==> src/rtl/viterbi_job_ctrl_if.sv <==
// Signal bundle between the observation source, the Viterbi core and the
// result consumer. The job controller uses the slave view; the surrounding
// environment uses the master view.
interface viterbi_job_ctrl_if #(
  parameter int CNTW = 16
);
  // observation stream
  logic [1:0]      s_obs;
  logic            s_last;
  logic            s_valid;
  logic            s_ready;
  // decoder core side
  logic            v_start;
  logic [2:0]      v_length;
  logic [1:0]      v_obs_in;
  logic            v_obs_valid;
  logic            v_done;
  logic [15:0]     v_path;
  // result port
  logic [15:0]     m_path;
  logic [2:0]      m_len;
  logic [1:0]      m_flags;
  logic            m_valid;
  logic            m_ready;
  logic [CNTW-1:0] jobs_done;

  modport slave (
    input  s_obs, s_last, s_valid,
    output s_ready,
    output v_start, v_length, v_obs_in, v_obs_valid,
    input  v_done, v_path,
    output m_path, m_len, m_flags, m_valid,
    input  m_ready,
    output jobs_done
  );

  modport master (
    output s_obs, s_last, s_valid,
    input  s_ready,
    input  v_start, v_length, v_obs_in, v_obs_valid,
    output v_done, v_path,
    input  m_path, m_len, m_flags, m_valid,
    output m_ready,
    input  jobs_done
  );
endinterface

==> src/rtl/viterbi_job_ctrl.sv <==
// Job sequencer for the 3-state Viterbi decoder core. A collector FSM buffers
// up to seven observation symbols; a sequencer FSM replays the buffer into the
// core, waits for done, captures the masked path and offers it on the result
// port. Collection of the next job overlaps decoding of the current one.
module viterbi_job_ctrl #(
  parameter int CNTW = 16
) (
  input logic               clk,
  input logic               rst_n,
  viterbi_job_ctrl_if.slave vj
);

  localparam int MAXLEN = 7;

  typedef enum logic [1:0] {
    COL_COLLECT = 2'd0,
    COL_FULL    = 2'd1,
    COL_DISCARD = 2'd2
  } col_state_t;

  typedef enum logic [1:0] {
    S_IDLE  = 2'd0,
    S_FEED  = 2'd1,
    S_WAIT  = 2'd2,
    S_DRAIN = 2'd3
  } seq_state_t;

  // Keeps only the path entries that belong to a job of length len.
  function automatic logic [15:0] path_mask(input logic [2:0] len);
    logic [15:0] m;
    case (len)
      3'd1:    m = 16'h0003;
      3'd2:    m = 16'h000F;
      3'd3:    m = 16'h003F;
      3'd4:    m = 16'h00FF;
      3'd5:    m = 16'h03FF;
      3'd6:    m = 16'h0FFF;
      3'd7:    m = 16'h3FFF;
      default: m = 16'h0000;
    endcase
    return m;
  endfunction

  // collector state
  col_state_t  r_col_state;
  col_state_t  w_col_next;
  logic [2:0]  r_cnt;
  logic [1:0]  r_buf [MAXLEN];
  logic [2:0]  r_len;
  logic        r_trunc;
  logic        r_bad;
  logic        r_s_ready;

  // sequencer state
  seq_state_t  r_seq_state;
  seq_state_t  w_seq_next;
  logic [2:0]  r_idx;
  logic        r_release;
  logic [1:0]  r_job_flags;
  logic        r_v_start;
  logic [2:0]  r_v_length;
  logic [1:0]  r_v_obs_in;
  logic        r_v_obs_valid;
  logic [15:0] r_m_path;
  logic [2:0]  r_m_len;
  logic [1:0]  r_m_flags;
  logic        r_m_valid;
  logic [CNTW-1:0] r_jobs_done;

  logic        w_s_hs;
  logic [1:0]  w_sym;
  logic        w_bad_sym;
  logic        w_cnt_max;
  logic        w_issue;
  logic        w_feed_last;

  assign w_s_hs      = vj.s_valid && r_s_ready;
  assign w_bad_sym   = (vj.s_obs == 2'd3);
  assign w_sym       = w_bad_sym ? 2'd0 : vj.s_obs;
  assign w_cnt_max   = (r_cnt == 3'(MAXLEN - 1));
  // the sequencer only looks at the registered m_valid, so a start never
  // coincides with the result handshake
  assign w_issue     = (r_col_state == COL_FULL) && !r_m_valid && !vj.v_done;
  assign w_feed_last = (r_idx == (r_v_length - 3'd1));

  // Collector next-state: fill, overflow into discard, hold while full.
  always_comb begin
    w_col_next = r_col_state;
    case (r_col_state)
      COL_COLLECT: begin
        if (w_s_hs && vj.s_last) begin
          w_col_next = COL_FULL;
        end else if (w_s_hs && w_cnt_max) begin
          w_col_next = COL_DISCARD;
        end else begin
          w_col_next = COL_COLLECT;
        end
      end
      COL_DISCARD: begin
        if (w_s_hs && vj.s_last) begin
          w_col_next = COL_FULL;
        end else begin
          w_col_next = COL_DISCARD;
        end
      end
      COL_FULL: begin
        if (r_release) begin
          w_col_next = COL_COLLECT;
        end else begin
          w_col_next = COL_FULL;
        end
      end
      default: w_col_next = COL_COLLECT;
    endcase
  end

  // Collector registers: symbol buffer, count, length and job flags.
  always_ff @(posedge clk or negedge rst_n) begin
    if (!rst_n) begin
      r_col_state <= COL_COLLECT;
      r_cnt       <= 3'd0;
      r_buf       <= '{default: 2'b00};
      r_len       <= 3'd0;
      r_trunc     <= 1'b0;
      r_bad       <= 1'b0;
      r_s_ready   <= 1'b1;
    end else begin
      r_col_state <= w_col_next;
      r_s_ready   <= (w_col_next != COL_FULL);
      case (r_col_state)
        COL_COLLECT: begin
          if (w_s_hs) begin
            r_buf[r_cnt] <= w_sym;
            r_bad        <= r_bad | w_bad_sym;
            if (vj.s_last) begin
              r_len <= r_cnt + 3'd1;
            end else if (w_cnt_max) begin
              r_trunc <= 1'b1;
              r_len   <= 3'(MAXLEN);
            end else begin
              r_cnt <= r_cnt + 3'd1;
            end
          end
        end
        COL_FULL: begin
          if (r_release) begin
            r_cnt   <= 3'd0;
            r_trunc <= 1'b0;
            r_bad   <= 1'b0;
          end
        end
        default: begin
          r_cnt <= r_cnt;
        end
      endcase
    end
  end

  // Sequencer next-state: issue, feed remaining symbols, wait, drain done.
  always_comb begin
    w_seq_next = r_seq_state;
    case (r_seq_state)
      S_IDLE: begin
        if (w_issue) begin
          w_seq_next = (r_len == 3'd1) ? S_WAIT : S_FEED;
        end else begin
          w_seq_next = S_IDLE;
        end
      end
      S_FEED: begin
        if (w_feed_last) begin
          w_seq_next = S_WAIT;
        end else begin
          w_seq_next = S_FEED;
        end
      end
      S_WAIT: begin
        if (vj.v_done) begin
          w_seq_next = S_DRAIN;
        end else begin
          w_seq_next = S_WAIT;
        end
      end
      S_DRAIN: begin
        if (!vj.v_done) begin
          w_seq_next = S_IDLE;
        end else begin
          w_seq_next = S_DRAIN;
        end
      end
      default: w_seq_next = S_IDLE;
    endcase
  end

  // Sequencer registers: core drive pulses, buffer release and result capture.
  always_ff @(posedge clk or negedge rst_n) begin
    if (!rst_n) begin
      r_seq_state   <= S_IDLE;
      r_idx         <= 3'd0;
      r_release     <= 1'b0;
      r_job_flags   <= 2'b00;
      r_v_start     <= 1'b0;
      r_v_length    <= 3'd0;
      r_v_obs_in    <= 2'd0;
      r_v_obs_valid <= 1'b0;
      r_m_path      <= 16'h0000;
      r_m_len       <= 3'd0;
      r_m_flags     <= 2'b00;
      r_m_valid     <= 1'b0;
      r_jobs_done   <= {CNTW{1'b0}};
    end else begin
      r_seq_state   <= w_seq_next;
      r_v_start     <= 1'b0;
      r_v_obs_valid <= 1'b0;
      r_release     <= 1'b0;
      if (r_m_valid && vj.m_ready) begin
        r_m_valid <= 1'b0;
      end
      case (r_seq_state)
        S_IDLE: begin
          if (w_issue) begin
            r_v_start   <= 1'b1;
            r_v_obs_in  <= r_buf[0];
            r_v_length  <= r_len;
            r_job_flags <= {r_bad, r_trunc};
            r_idx       <= 3'd1;
            r_release   <= (r_len == 3'd1);
          end
        end
        S_FEED: begin
          r_v_obs_valid <= 1'b1;
          r_v_obs_in    <= r_buf[r_idx];
          r_idx         <= r_idx + 3'd1;
          r_release     <= w_feed_last;
        end
        S_WAIT: begin
          if (vj.v_done) begin
            r_m_path    <= vj.v_path & path_mask(r_v_length);
            r_m_len     <= r_v_length;
            r_m_flags   <= r_job_flags;
            r_m_valid   <= 1'b1;
            r_jobs_done <= r_jobs_done + {{(CNTW-1){1'b0}}, 1'b1};
          end
        end
        default: begin
          r_idx <= r_idx;
        end
      endcase
    end
  end

  assign vj.s_ready     = r_s_ready;
  assign vj.v_start     = r_v_start;
  assign vj.v_length    = r_v_length;
  assign vj.v_obs_in    = r_v_obs_in;
  assign vj.v_obs_valid = r_v_obs_valid;
  assign vj.m_path      = r_m_path;
  assign vj.m_len       = r_m_len;
  assign vj.m_flags     = r_m_flags;
  assign vj.m_valid     = r_m_valid;
  assign vj.jobs_done   = r_jobs_done;

endmodule

==> src/flat_wrapper.sv <==
// flat-port wrapper written by rule: the top's interface ports become plain ports
module viterbi_job_ctrl_flat 
#(
  parameter int CNTW = 16
)
  (clk, rst_n, vj_s_obs, vj_s_last, vj_s_valid, vj_s_ready, vj_v_start, vj_v_length, vj_v_obs_in, vj_v_obs_valid, vj_v_done, vj_v_path, vj_m_path, vj_m_len, vj_m_flags, vj_m_valid, vj_m_ready, vj_jobs_done);
  viterbi_job_ctrl_if #(.CNTW(CNTW)) vj_i ();
  input logic clk;
  input logic rst_n;
  input wire logic [$bits(vj_i.s_obs)-1:0] vj_s_obs;
  input wire logic [$bits(vj_i.s_last)-1:0] vj_s_last;
  input wire logic [$bits(vj_i.s_valid)-1:0] vj_s_valid;
  output wire logic [$bits(vj_i.s_ready)-1:0] vj_s_ready;
  output wire logic [$bits(vj_i.v_start)-1:0] vj_v_start;
  output wire logic [$bits(vj_i.v_length)-1:0] vj_v_length;
  output wire logic [$bits(vj_i.v_obs_in)-1:0] vj_v_obs_in;
  output wire logic [$bits(vj_i.v_obs_valid)-1:0] vj_v_obs_valid;
  input wire logic [$bits(vj_i.v_done)-1:0] vj_v_done;
  input wire logic [$bits(vj_i.v_path)-1:0] vj_v_path;
  output wire logic [$bits(vj_i.m_path)-1:0] vj_m_path;
  output wire logic [$bits(vj_i.m_len)-1:0] vj_m_len;
  output wire logic [$bits(vj_i.m_flags)-1:0] vj_m_flags;
  output wire logic [$bits(vj_i.m_valid)-1:0] vj_m_valid;
  input wire logic [$bits(vj_i.m_ready)-1:0] vj_m_ready;
  output wire logic [$bits(vj_i.jobs_done)-1:0] vj_jobs_done;
  assign vj_i.s_obs = vj_s_obs;
  assign vj_i.s_last = vj_s_last;
  assign vj_i.s_valid = vj_s_valid;
  assign vj_s_ready = vj_i.s_ready;
  assign vj_v_start = vj_i.v_start;
  assign vj_v_length = vj_i.v_length;
  assign vj_v_obs_in = vj_i.v_obs_in;
  assign vj_v_obs_valid = vj_i.v_obs_valid;
  assign vj_i.v_done = vj_v_done;
  assign vj_i.v_path = vj_v_path;
  assign vj_m_path = vj_i.m_path;
  assign vj_m_len = vj_i.m_len;
  assign vj_m_flags = vj_i.m_flags;
  assign vj_m_valid = vj_i.m_valid;
  assign vj_i.m_ready = vj_m_ready;
  assign vj_jobs_done = vj_i.jobs_done;
  viterbi_job_ctrl #(.CNTW(CNTW)) u_core (.clk(clk), .rst_n(rst_n), .vj(vj_i));
endmodule
==> config.mk <==
export PLATFORM = asap7
export DESIGN_NAME = viterbi_job_ctrl_flat
export DESIGN_NICKNAME = d
export VERILOG_FILES = /design/src/rtl/viterbi_job_ctrl_if.sv /design/src/rtl/viterbi_job_ctrl.sv /design/src/flat_wrapper.sv
export SDC_FILE = /design/constraint.sdc
export NUM_CORES = 1
export LEC_CHECK = 0
export ABC_AREA = 1
export ABC_CLOCK_PERIOD_IN_PS = 420
export BUFFER_PORTS_ARGS = -buffer_cell BUFx4_ASAP7_75t_R
export CORE_AREA = 1 1 17.2 9.4
export CORNER = BC
export DETAILED_ROUTE_END_ITERATION = 7
export DIE_AREA = 0 0 18.2 10.4
export HOLD_SLACK_MARGIN = 5.0
export PLACE_DENSITY = 0.67
export SETUP_SLACK_MARGIN = 5.0
export SLEW_MARGIN = 25
export SYNTH_ARGS = -nofsm -noshare
export SYNTH_HDL_FRONTEND = slang
export SYNTH_SLANG_ARGS = --single-unit
export TNS_END_PERCENT = 50
==> constraint.sdc <==
# times in ps, capacitances in fF
create_clock -name clk -period 420 [get_ports clk]
set_input_delay 21 -clock clk [delete_from_list [all_inputs] [get_ports clk]]
set_output_delay 21 -clock clk [all_outputs]
set_load 2 [all_outputs]
# Word-level counts from Yosys, hierarchy flattened
# Cells that the tools add are included.
word_totals:
  register_bits: 78
  in_bits: 24
  out_inout_bits: 46
  elab_cells: 129
op_classes:
  addsub: 4
  order_cmp: 3
  eq_ne: 23
  muxes: 47
  n_bitwise: 4
  n_reduce_logical: 22
ops:
  columns: ["op", "n"]
  rows:
  - ["$pmux W14 S7", 1]
  - ["$mux W16", 2]
  - ["$mux W2", 12]
  - ["$mux W3", 7]
  - ["$add A16 B1 Y16 const B", 1]
  - ["$and A16 B16 Y16", 1]
  - ["$eq A3 B3 Y1 const B", 5]
  - ["$bwmux W14", 1]
  - ["$mux W1", 14]
  - ["$pmux W3 S2", 2]
  - ["$ne A2 B1 Y1 const B", 5]
  - ["$reduce_and A5 Y1", 2]
  - ["$eq A2 B2 Y1 const B", 4]
  - ["$ge A4 B4 Y1 const B", 2]
  - ["$not A3 Y4", 2]
  - ["$pmux W2 S4", 1]
  - ["$reduce_and A2 Y1", 4]
  - ["$logic_and A1 B1 Y1", 7]
  - ["$add A3 B1 Y3 const B", 2]
  - ["$bmux W2 S3", 1]
  - ["$demux W2 S3", 1]
  - ["$eq A3 B1 Y1 const B", 2]
  - ["$eq A3 B2 Y1 const B", 2]
  - ["$pmux W1 S2", 3]
  - ["other kinds (12)", 19]

# Depth between registers and ports, before layout
# Gate-level depths: netlist (run 1).
depth:
  ltp_word: 6
  ltp_mapped: 7

# Worst setup path before layout (run 1)
# Ideal clock, no wire load.
synth_timing:
  kind: "register to register"
  start: "reg u_core.r_seq_state[0]"
  end: "reg u_core.r_jobs_done[11] (netlist: u_core.vj.jobs_done[11])"
  setup_time_ps: 14.7
  arrival_time_ps: 176.5
  slack_ps: 228.8
  stages_incl_launch_ff: 6
  n_path_buf: 0
  synth_period_minus_slack_ps: 191.2
  cell_sequence: "DFFASRHQNx1 NAND3x2 NOR3x1 NAND3x1 NOR2x1 XOR2x2"
synth_via:
  elab_chain_len: 2
synth_lines:
  columns: ["element", "line_no", "text"]
  rows:
  - ["start: declaration", "viterbi_job_ctrl.sv:55", "seq_state_t r_seq_state;"]
  - ["start signal: assignment", "viterbi_job_ctrl.sv:212", "r_seq_state <= w_seq_next;"]
  - ["$eq A2 B2 Y1", "viterbi_job_ctrl.sv:219", "case (r_seq_state)"]
  - ["$reduce_and A2 Y1 (no line)", null, null]
  - ["end signal: assignment", "viterbi_job_ctrl.sv:210", "r_jobs_done <= {CNTW{1'b0}};"]
  - ["end signal: assignment", "viterbi_job_ctrl.sv:242", "r_jobs_done <= r_jobs_done + {{(CNTW-1){1'b0}}, 1'b1};"]
  - ["end: declaration", "viterbi_job_ctrl.sv:68", "logic [CNTW-1:0] r_jobs_done;"]
# No other way between the ends.
# A chain may end at the register's enable or synchronous reset.

# Worst setup path after layout (run 1)
# Ends and elaborated chain as after synthesis.

==> results.sh, run 1 <==
export IMPL_area_delta_synth_final_pct=25.6
export IMPL_setup_violations=0
export IMPL_fin_setup_tns_ps=0
export IMPL_crit_fanout=33
export IMPL_path_delay_family="simple AND/OR/NAND/NOR gates"
export IMPL_cp_required_ps=455
export IMPL_yosysWarnings=1
export IMPL_power_density_mw_per_mm2=17600
export IMPL_hold_violations=0
export IMPL_cts_tree="built"
export IMPL_wl_m3_um=478
export IMPL_fp_coreArea_um2=131
export IMPL_cap_violations=0
export IMPL_clock_skew_ps=3.31
export IMPL_synthTopCellsByCount="DFFASRHQNx1 (76), INVx1 (71), NAND2x1 (43), NOR2x1 (35), AO21x1 (27)"
export IMPL_cellLeakagePower_nw=35.5
export IMPL_worstPathArrival_ps=290
export IMPL_synth_seq_area_share_pct=49.7
export IMPL_wl_m2_um=507
export IMPL_layout_drive_gt1_share_pct=31.2
export IMPL_boundaryPins=70
export IMPL_dp_hpwl_um=860
export IMPL_die_h_um=10.4
export IMPL_critPathCaptureType="flip-flop"
export IMPL_max_slew_margin_rel_pct=25.5
export IMPL_yosysTopAreaCell="DFFASRHQNx1"
export IMPL_fin_crit_ps=255
export IMPL_peakVddDrop_v=0.00620
export IMPL_r2r_end="u_core.vj.jobs_done[11]"
export IMPL_netlist_area_um2=58.0
export IMPL_die_area_um2=189
export IMPL_dieWidth_um=18.2
export IMPL_ys_ff_latch=76
export IMPL_drc=0
export IMPL_track_usage_pct=7.38
export IMPL_async_reset_ff_share_pct=100
export IMPL_grt_max_degree=77
export IMPL_drtAntennaViolNets=0
export IMPL_period_share_pct=60.8
export IMPL_grt_pass1_wl_um=1790
export IMPL_tightest_slew_ps=238
export IMPL_rr_startpoint="u_core.r_seq_state[0]"
export IMPL_hp_class="in2async"
export IMPL_start_kind="flip-flop"
export IMPL_reg2regPathDepth=5
export IMPL_cts_root_buffer="BUFx4"
export IMPL_rsz0062_at_grt="no"
export IMPL_avgSynthCellArea_um2=0.146
export IMPL_crit_path_max_incr_delay_ps=67
export IMPL_synth_ff_type="DFFASRHQNx1"
export IMPL_cp_depth=5
export IMPL_htree_levels=3
export IMPL_insertion_delay_ps=48
export IMPL_yosys_area_top_type_share_pct=49.7
export IMPL_cts_resized=0
export IMPL_max_freq_ghz=3.92
export IMPL_overflow=0
export IMPL_status="finished, final reports clean"
export IMPL_io_buffer_count=65
export IMPL_synth_cell_types=38
export IMPL_finish_instance_area_um2=72.8
export IMPL_cts_made_buffers=9
export IMPL_cts_buffer_depth=2
export IMPL_final_max_slew_viol_count=0
export IMPL_synth_area_leaders="DFFASRHQNx1 (50%), NAND2x1 (6.5%), INVx1 (5.4%)"
export IMPL_rrSetupSlack_ps=165
export IMPL_rows=30
export IMPL_post_drt_wl_per_cell_um=1.77
export IMPL_fin_nets=593
export IMPL_worstSetupPathType="reg2reg"
export IMPL_cts_sinks=76
export IMPL_path_clk_slew_ps=18
export IMPL_gp_congestion=0.549
export IMPL_m4_length_um=111
export IMPL_crit_buf_inv=0
export IMPL_synth_most_common_cell="DFFASRHQNx1"
export IMPL_initial_core_util_pct=44.3
export IMPL_first_pass_iters=3
export IMPL_drt_vias_per_instance=6.25
export IMPL_vias=3964
export IMPL_wirelength_um=1130
export IMPL_postPlaceCellArea_um2=68.7
export IMPL_grt_pass1_vias=3638
export IMPL_critPathSlowestCell="DFFASRHQNx1"
export IMPL_synthCells=396
export IMPL_insertedDiodeCount=0
export IMPL_dr_first_iter_drc_count=66
export IMPL_crit_path_cell_trace="NAND3x2, NOR3x1, NAND3x1, NOR2x1, XOR2x2"
export IMPL_top_layer_used="M5"
[cell usage in the layout, fill, tap and decap left out, types with 2 or more instances in the layout]
master / n
INVx2: 5
AOI21x1: 8
NAND3x1: 2
AND2x2: 10
AOI22x1: 3
OAI22x1: 2
AO32x1: 2
BUFx2: 32
INVx3: 4
INVx1: 71
NAND2x2: 3
NOR2x1: 35
TIEHIx1: 76
NAND3x2: 2
AND4x1: 3
NOR2x2: 5
NAND2x1: 43
AO21x1: 27
OR4x1: 6
NOR3x1: 2
XOR2x2: 15
BUFx4: 74
TIELOx1: 2
AO22x1: 10
DFFASRHQNx1: 76
AND3x1: 15
OA21x2: 18
OAI21x1: 11
[cells by family (layout without fill, tap and decap cells)]
group	Yosys count	after routing	share of synthesized area, %
XOR/XNOR	16	16	4.43
AND/OR/NAND/NOR	131	131	22.7
other	2	78	0.151
buffers and inverters	88	190	7.60
AO/OA/AOI/OAI	83	83	15.4
flip-flops	76	76	49.7
[worst max-delay path by stage]
stage                                      from                 endpoint  slack (ps)
after floorplan           u_core.r_seq_state[0]  u_core.vj.jobs_done[11]         229
after global placement    u_core.r_seq_state[0]  u_core.vj.jobs_done[11]         170
after detailed placement  u_core.r_seq_state[0]  u_core.vj.jobs_done[11]         166
after CTS                 u_core.r_seq_state[0]  u_core.vj.jobs_done[11]         164
after global routing      u_core.r_seq_state[0]  u_core.vj.jobs_done[11]         154
final                     u_core.r_seq_state[0]  u_core.vj.jobs_done[11]         165
[worst reg2reg max path: cells and delay by family, from the launching register on]
kind          cells  stage delay [ps]
simple gates      4              153
flops             1               67
xor+xnor          1               25
[final cells by class]
cell class                 instances  area (µm²)
tap                               60        1.75
sequential                        76        28.8
clock inverter                     5       0.408
timing repair buffer              97        8.97
inverter                          77        3.47
clock buffer                      11        1.33
tie                               78        3.41
multi-input combinational        230        24.7
fill                             690        58.0
[stage by stage]
step / hold slack (ps) / power (W) / util, % / setup WS [ps] / cells
floorplan: -4.79 / 0.000947 / - / 229 / 472
global placement: 32.8 / 0.00109 / 52.6 / 170 / 586
detailed placement: 32.9 / 0.00110 / 52.6 / 166 / 586
CTS: 5.08 / 0.00129 / 55.5 / 164 / 631
global route: 7.11 / 0.00133 / 55.7 / 154 / 634
finish: 2.26 / 0.00128 / 55.7 / 165 / 634
[routing by layer]
| layer | vias up | GRT usage (%) |
|---|---|---|
| M4 | 44 | 2.88 |
| M5 | 0 | 1.50 |
| M3 | 220 | 12.3 |
| M2 | 2186 | 20.0 |
| M7 | - | 0 |
| M1 | 1514 | - |
| M6 | 0 | 0 |
[flip-flops by register name, summed over array words and instances, names as in the netlist, 2 cells and up]
register,cells
u_core.vj.m_path,14
u_core.r_col_state,2
u_core.vj.m_flags,2
u_core.vj.v_obs_in,2
u_core.vj.v_length,3
u_core.r_len,3
u_core.r_job_flags,2
u_core.r_buf,14
u_core.r_seq_state,2
u_core.vj.m_len,3
u_core.r_idx,3
u_core.vj.jobs_done,16
u_core.r_cnt,3
[power by group]
part	total [W]	leakage (nW)	internal [W]	switching, W
combinational	0.000604	25.6	0.000298	0.000306
clock	0.000184	1.36	0.0000849	0.0000994
sequential	0.000491	8.51	0.000397	0.0000941
[what timing repair did]
item	4_1_cts	5_1_grt
setup buffers	0	0
hold buffers	29	3
endpoints found under the hold margin	38	4
Power figures use the tool's default switching activity.
==> run 2, diff against run 1 <==
Settings changed: ABC_AREA 1 to 0, ABC_CLOCK_PERIOD_IN_PS 420 to 250, CORE_AREA 1 1 17.2 9.4 to 1 1 16.8 9.2, DIE_AREA 0 0 18.2 10.4 to 0 0 17.8 10.2.
Clock period 420 ps to 250 ps, I/O delays scaled along.
==> run 2 against run 1 <==
Compared with the run above:
- sequential cell count unchanged
- core utilization is 0.19 points higher
- cell area down 2.0%
- die area shrank 4.1%
- via count is 0.73% higher
- count of clock-buffer cells in the layout grew 3
- wire length shrank 2.8%
- total power rose by 75%
- critical path type unchanged
- largest cell class unchanged
==> results.sh, run 2 <==
export IMPL_fin_nets=583
export IMPL_cts_hold_buffers=48
export IMPL_hp_class="in2reg"
export IMPL_cts_setup_buffers=0
export IMPL_grt_pass1_wl_um=1780
export IMPL_synthTopCellsByCount="DFFASRHQNx1 (76), INVx1 (66), NAND2x1 (26), OA21x2 (21), AO21x1 (20)"
export IMPL_fin_util_pct=55.9
export IMPL_cts_sinks=76
export IMPL_final_cell_mix="DFFASRHQNx1 (76), TIEHIx1 (76), BUFx4 (74)"
export IMPL_cp_required_ps=284
export IMPL_synth_seq_area_share_pct=52.6
export IMPL_post_place_ws_ps=42.3
export IMPL_vias=3993
export IMPL_drc=0
export IMPL_gp_congestion=0.579
export IMPL_dr_first_iter_drc_count=69
export IMPL_fp_coreArea_um2=128
export IMPL_max_slew_margin_rel_pct=40.4
export IMPL_avgSynthCellArea_um2=0.149
export IMPL_critPathCaptureType="flip-flop"
export IMPL_drt_vias_per_instance=6.40
export IMPL_cap_violations=0
export IMPL_netlist_area_um2=54.8
export IMPL_initial_core_util_pct=42.9
export IMPL_htree_levels=3
export IMPL_tightest_slew_ps=191
export IMPL_status="finished, final reports clean"
export IMPL_die_h_um=10.2
export IMPL_start_kind="flip-flop"
export IMPL_instances_no_fill=624
export IMPL_io_buffer_count=65
export IMPL_first_pass_iters=4
export IMPL_wl_m2_um=482
export IMPL_final_max_slew_viol_count=0
export IMPL_rsz0062_at_grt="no"
export IMPL_worstPathArrival_ps=254
export IMPL_dp_hpwl_um=799
export IMPL_largest_reg_flops=16
export IMPL_yosysWarnings=1
export IMPL_drtAntennaViolNets=0
export IMPL_insertion_delay_ps=48
export IMPL_grt_pass1_vias=3676
export IMPL_path_delay_family="simple AND/OR/NAND/NOR gates"
export IMPL_grt_max_degree=64
export IMPL_layout_area_seq_um2=28.8
export IMPL_die_area_um2=182
export IMPL_power_density_mw_per_mm2=31400
export IMPL_cts_made_buffers=9
export IMPL_area_delta_synth_final_pct=30.3
export IMPL_layout_drive_gt1_share_pct=34.9
export IMPL_synth_ff_type="DFFASRHQNx1"
export IMPL_fin_crit_ps=219
export IMPL_yosysTopAreaCell="DFFASRHQNx1"
export IMPL_crit_buf_inv=2
export IMPL_boundaryPins=70
export IMPL_cellLeakagePower_nw=35.2
export IMPL_synthCells=367
export IMPL_placed_cells=558
export IMPL_rows=30
export IMPL_fin_setup_tns_ps=0
export IMPL_overflow=0
export IMPL_critPathMostFrequentCell="AND3x1"
export IMPL_synth_most_common_cell="DFFASRHQNx1"
export IMPL_insertedDiodeCount=0
export IMPL_track_usage_pct=7.77
export IMPL_m4_length_um=114
export IMPL_wirelength_um=1090
export IMPL_critPathSlowestCell="DFFASRHQNx1"
export IMPL_hold_violations=0
export IMPL_synth_cell_types=32
export IMPL_cts_resized=0
export IMPL_post_drt_wl_per_cell_um=1.75
export IMPL_clock_skew_ps=3.35
export IMPL_synth_area_leaders="DFFASRHQNx1 (53%), INVx1 (5.3%), NAND2x1 (4.2%)"
export IMPL_n_fill_cell=657
export IMPL_wl_m3_um=461
export IMPL_period_share_pct=87.8
export IMPL_path_clk_slew_ps=17
export IMPL_cts_tree="built"
export IMPL_setup_violations=0
export IMPL_async_reset_ff_share_pct=100
export IMPL_dieWidth_um=17.8
export IMPL_cts_root_buffer="BUFx4"
export IMPL_yosys_area_top_type_share_pct=52.6
export IMPL_max_freq_ghz=4.56
export IMPL_cts_buffer_depth=2
export IMPL_crit_path_cell_trace="INVx1, AND3x1, AND3x1, AO22x1, BUFx2"
export IMPL_ys_ff_latch=76
export IMPL_peakVddDrop_v=0.00995
export IMPL_worstSetupPathType="reg2reg"
export IMPL_crit_fanout=18
export IMPL_multi_input_area_um2=21.8
export IMPL_crit_path_max_incr_delay_ps=61
export IMPL_worst_slack_ps=30.6
run 2: through the flow:
step | total power [W] | area [µm²] | hold WS, ps
2_1_floorplan | 0.00160 | 58.1 | -13.3
3_3_place_gp | 0.00187 | 65.7 | 24.2
3_5_place_dp | 0.00187 | 65.7 | 24.5
4_1_cts | 0.00225 | 71.2 | 5.08
5_1_grt | 0.00232 | 71.4 | 7.59
6_report | 0.00224 | 71.4 | 9.14
run 2: path summary, 6_finish.rpt:
path | start | end | slack, ps | cells after the start
max reg2reg | u_core.r_seq_state[1] | u_core.vj.m_path[13] | 31 | 5
min reg2reg | u_core.r_buf[4] | u_core.r_buf[4] | 41 | 1
min in group asynchronous | rst_n | u_core.vj.jobs_done[12] | 15 | 4
max | u_core.r_seq_state[1] | u_core.vj.m_path[13] | 31 | 5
min | vj_m_ready | u_core.vj.m_valid | 9 | 5
max in group asynchronous | rst_n | u_core.vj.s_ready | 175 | 4
run 2: cell type report:
cell class / instances / share of cell area [%]
flip-flops and latches: 76 / 40.4
multi-input cells: 207 / 30.5
repair buffers: 120 / 15.0
tie cells: 78 / 4.78
inverters: 67 / 4.13
clock buffers: 14 / 2.53
well taps: 60 / 2.45
clock inverters: 2 / 0.225
run 2: kinds of logic after synthesis:
| group | count (synthesis) | share of synthesized area, % |
|---|---|---|
| and+or+nand+nor | 111 | 18.6 |
| buffers and inverters | 82 | 7.53 |
| AOI/OAI and AO/OA | 81 | 16.6 |
| DFF | 76 | 52.6 |
| xor gates and xnor gates | 15 | 4.45 |
| other | 2 | 0.160 |
run 2: power breakdown:
part | switching (W) | total (W) | internal, W
sequential | 0.000174 | 0.000887 | 0.000713
combinational | 0.000457 | 0.00101 | 0.000557
clock | 0.000158 | 0.000342 | 0.000185
run 2: layer usage:
layer  up-vias  share of wire (%)  global-route usage (%)
M7           -                  0                       0
M2        2206                 44                    19.5
M1        1506                  -                       -
M6           0                  0                       0
M4          43                 10                    3.70
M5           0                3.3                    2.27
M3         238                 42                    13.0
run 2: worst reg2reg max path, stage by stage, from the launching register on:
cell and delay [ps]:
DFFASRHQNx1 61, INVx1 23, AND3x1 59, AND3x1 33, AO22x1 17, BUFx2 14
==> run 3, diff against run 2 <==
Settings changed: PLACE_DENSITY 0.67 to 0.63.
==> run 3 against run 2 <==
Compared with the run above:
- first-iteration DRC count grew 28%
- total power grew 0.44%
- highest routed layer unchanged
- global-route usage is essentially flat
- hold slack hardly changed
- clock power is 1% higher
- sequential cell count stayed put
- maximum frequency fell by 0.75%
==> results.sh, run 3 (synthesis gave the netlist of run 2 again) <==
export IMPL_rsz0062_at_grt="no"
export IMPL_dp_hpwl_um=826
export IMPL_tightest_slew_ps=180
export IMPL_area_delta_synth_final_pct=30.3
export IMPL_rows=30
export IMPL_worstPathArrival_ps=255
export IMPL_path_clk_slew_ps=18
export IMPL_crit_path_cell_trace="INVx1, AND3x1, BUFx6f, AND3x1, AO22x1, BUFx2"
export IMPL_grt_max_degree=70
export IMPL_cts_sinks=76
export IMPL_first_pass_iters=4
export IMPL_layout_drive_gt1_share_pct=34.8
export IMPL_htree_levels=3
export IMPL_cellLeakagePower_nw=35.3
export IMPL_cts_buffer_depth=2
export IMPL_fp_coreArea_um2=128
export IMPL_setup_violations=0
export IMPL_drtAntennaViolNets=0
export IMPL_fin_nets=583
export IMPL_cts_root_buffer="BUFx4"
export IMPL_m4_length_um=110
export IMPL_boundaryPins=70
export IMPL_rr_startpoint="u_core.r_seq_state[1]"
export IMPL_p_sw_w=0.000792
export IMPL_post_drt_wl_per_cell_um=1.80
export IMPL_die_area_um2=182
export IMPL_max_slew_margin_rel_pct=43.6
export IMPL_track_usage_pct=7.82
export IMPL_insertedDiodeCount=0
export IMPL_dieWidth_um=17.8
export IMPL_die_h_um=10.2
export IMPL_critPathCaptureType="flip-flop"
export IMPL_wl_m3_um=463
export IMPL_largest_reg_flops=16
export IMPL_fin_util_pct=55.9
export IMPL_cp_required_ps=284
export IMPL_final_cell_mix="DFFASRHQNx1 (76), TIEHIx1 (76), BUFx4 (74)"
export IMPL_wl_m2_um=508
export IMPL_grt_pass1_wl_um=1790
export IMPL_finish_instance_area_um2=71.4
export IMPL_crit_path_max_incr_delay_ps=62
export IMPL_start_kind="flip-flop"
export IMPL_cts_tree="built"
export IMPL_hold_depth=5
export IMPL_status="finished, final reports clean"
export IMPL_final_max_slew_viol_count=0
export IMPL_n_fill_cell=660
export IMPL_cts_resized=0
export IMPL_drc=0
export IMPL_fin_setup_tns_ps=0
export IMPL_critPathMostFrequentCell="AND3x1"
export IMPL_r2r_end="u_core.vj.m_path[12]"
export IMPL_peakVddDrop_v=0.0106
export IMPL_totalPowerFinal_w=0.00225
export IMPL_seq_power_share_pct=39.4
export IMPL_dr_first_iter_drc_count=88
export IMPL_cts_made_buffers=9
export IMPL_min_to="u_core.r_trunc"
export IMPL_p_int_w=0.00146
export IMPL_cap_violations=0
export IMPL_crit_fanout=16
export IMPL_initial_core_util_pct=42.9
export IMPL_period_share_pct=88.4
export IMPL_gp_congestion=0.573
export IMPL_postPlaceCellArea_um2=65.8
export IMPL_hp_class="in2reg"
export IMPL_critPathSlowestCell="DFFASRHQNx1"
export IMPL_hp_start="vj_s_last"
export IMPL_drt_vias_per_instance=6.48
export IMPL_switching_share_pct=35.1
export IMPL_grt_pass1_vias=3489
export IMPL_vias=4034
export IMPL_rrSetupSlack_ps=29
export IMPL_fin_crit_ps=221
export IMPL_reg2regPathDepth=6
export IMPL_clkPwrFrac_pct=15.3
export IMPL_clock_skew_ps=3.07
export IMPL_hold_violations=0
export IMPL_overflow=0
export IMPL_insertion_delay_ps=47
export IMPL_power_frac_comb_pct=45.3
export IMPL_wirelength_um=1120
export IMPL_power_density_mw_per_mm2=31600
export IMPL_io_buffer_count=65
export IMPL_worstSetupPathType="reg2reg"
export IMPL_max_freq_ghz=4.52
-- run 3: changes by cell type in the layout (fill, tap and decap cells not counted) --
cell / change
BUFx6f: +1
BUFx3: -1
BUFx8: -1
BUFx2: -1
BUFx12: +1
-- run 3: cell type report --
class,count,area (µm²),share of cell area (%)
Clock buffer,13,1.79,2.51
Clock inverter,2,0.160,0.225
Inverter,67,2.95,4.12
Multi-Input combinational cell,207,21.8,30.5
Sequential cell,76,28.8,40.4
Tap cell,60,1.75,2.45
Tie cell,78,3.41,4.78
Timing Repair Buffer,120,10.8,15.1
-- run 3: critical path: cells and delay by family (launching register included) --
family,cells,cell delay [ps]
AO/OA/AOI/OAI,1,17
buffers and inverters,3,61
flip-flops,1,62
AND/OR/NAND/NOR,2,62
-- run 3: layer usage --
layer | up-vias | global-route usage, % | part of all wire (%)
M5 | 0 | 2.29 | 3.5
M2 | 2239 | 20.8 | 45
M7 | - | 0 | 0
M6 | 0 | 0 | 0
M1 | 1505 | - | -
M4 | 48 | 3.06 | 9.8
M3 | 242 | 12.5 | 41
-- run 3: through the flow --
stage | std cells | setup WS (ps) | hold slack (ps)
floorplan | 443 | 38.3 | -13.3
global placement | 558 | 46.5 | 24.5
detailed placement | 558 | 44.5 | 24.9
CTS | 622 | 31.2 | 7.55
global route | 623 | 22.1 | 7.84
finish | 623 | 28.9 | 9.19
-- run 3: what timing repair did --
item / in CTS / in global routing
hold buffers: 49 / 1
setup buffers: 0 / 0
endpoints found under the hold margin: 103 / 6
-- run 3: worst max path at each step --
| stage | start | end | cells past startpoint |
|---|---|---|---|
| finish | u_core.r_seq_state[1] | u_core.vj.m_path[12] | 6 |
| detailed placement | u_core.vj.jobs_done[0] | u_core.vj.jobs_done[15] | 5 |
| global placement | u_core.vj.jobs_done[0] | u_core.vj.jobs_done[15] | 5 |
| global route | u_core.r_seq_state[1] | u_core.vj.m_path[12] | 6 |
| CTS | u_core.r_seq_state[1] | u_core.vj.m_path[12] | 6 |
| floorplan | u_core.vj.jobs_done[0] | u_core.vj.jobs_done[15] | 6 |
-- run 3: power by group through the flow --
stage / clock (W) / combinational (W) / sequential, W
final: 0.000346 / 0.00102 / 0.000888
after global routing: 0.000364 / 0.00106 / 0.000899
after CTS: 0.000352 / 0.00102 / 0.000888
after detailed placement: 0 / 0.000980 / 0.000900
after global placement: 0 / 0.000972 / 0.000897
after floorplan: 0 / 0.000751 / 0.000846
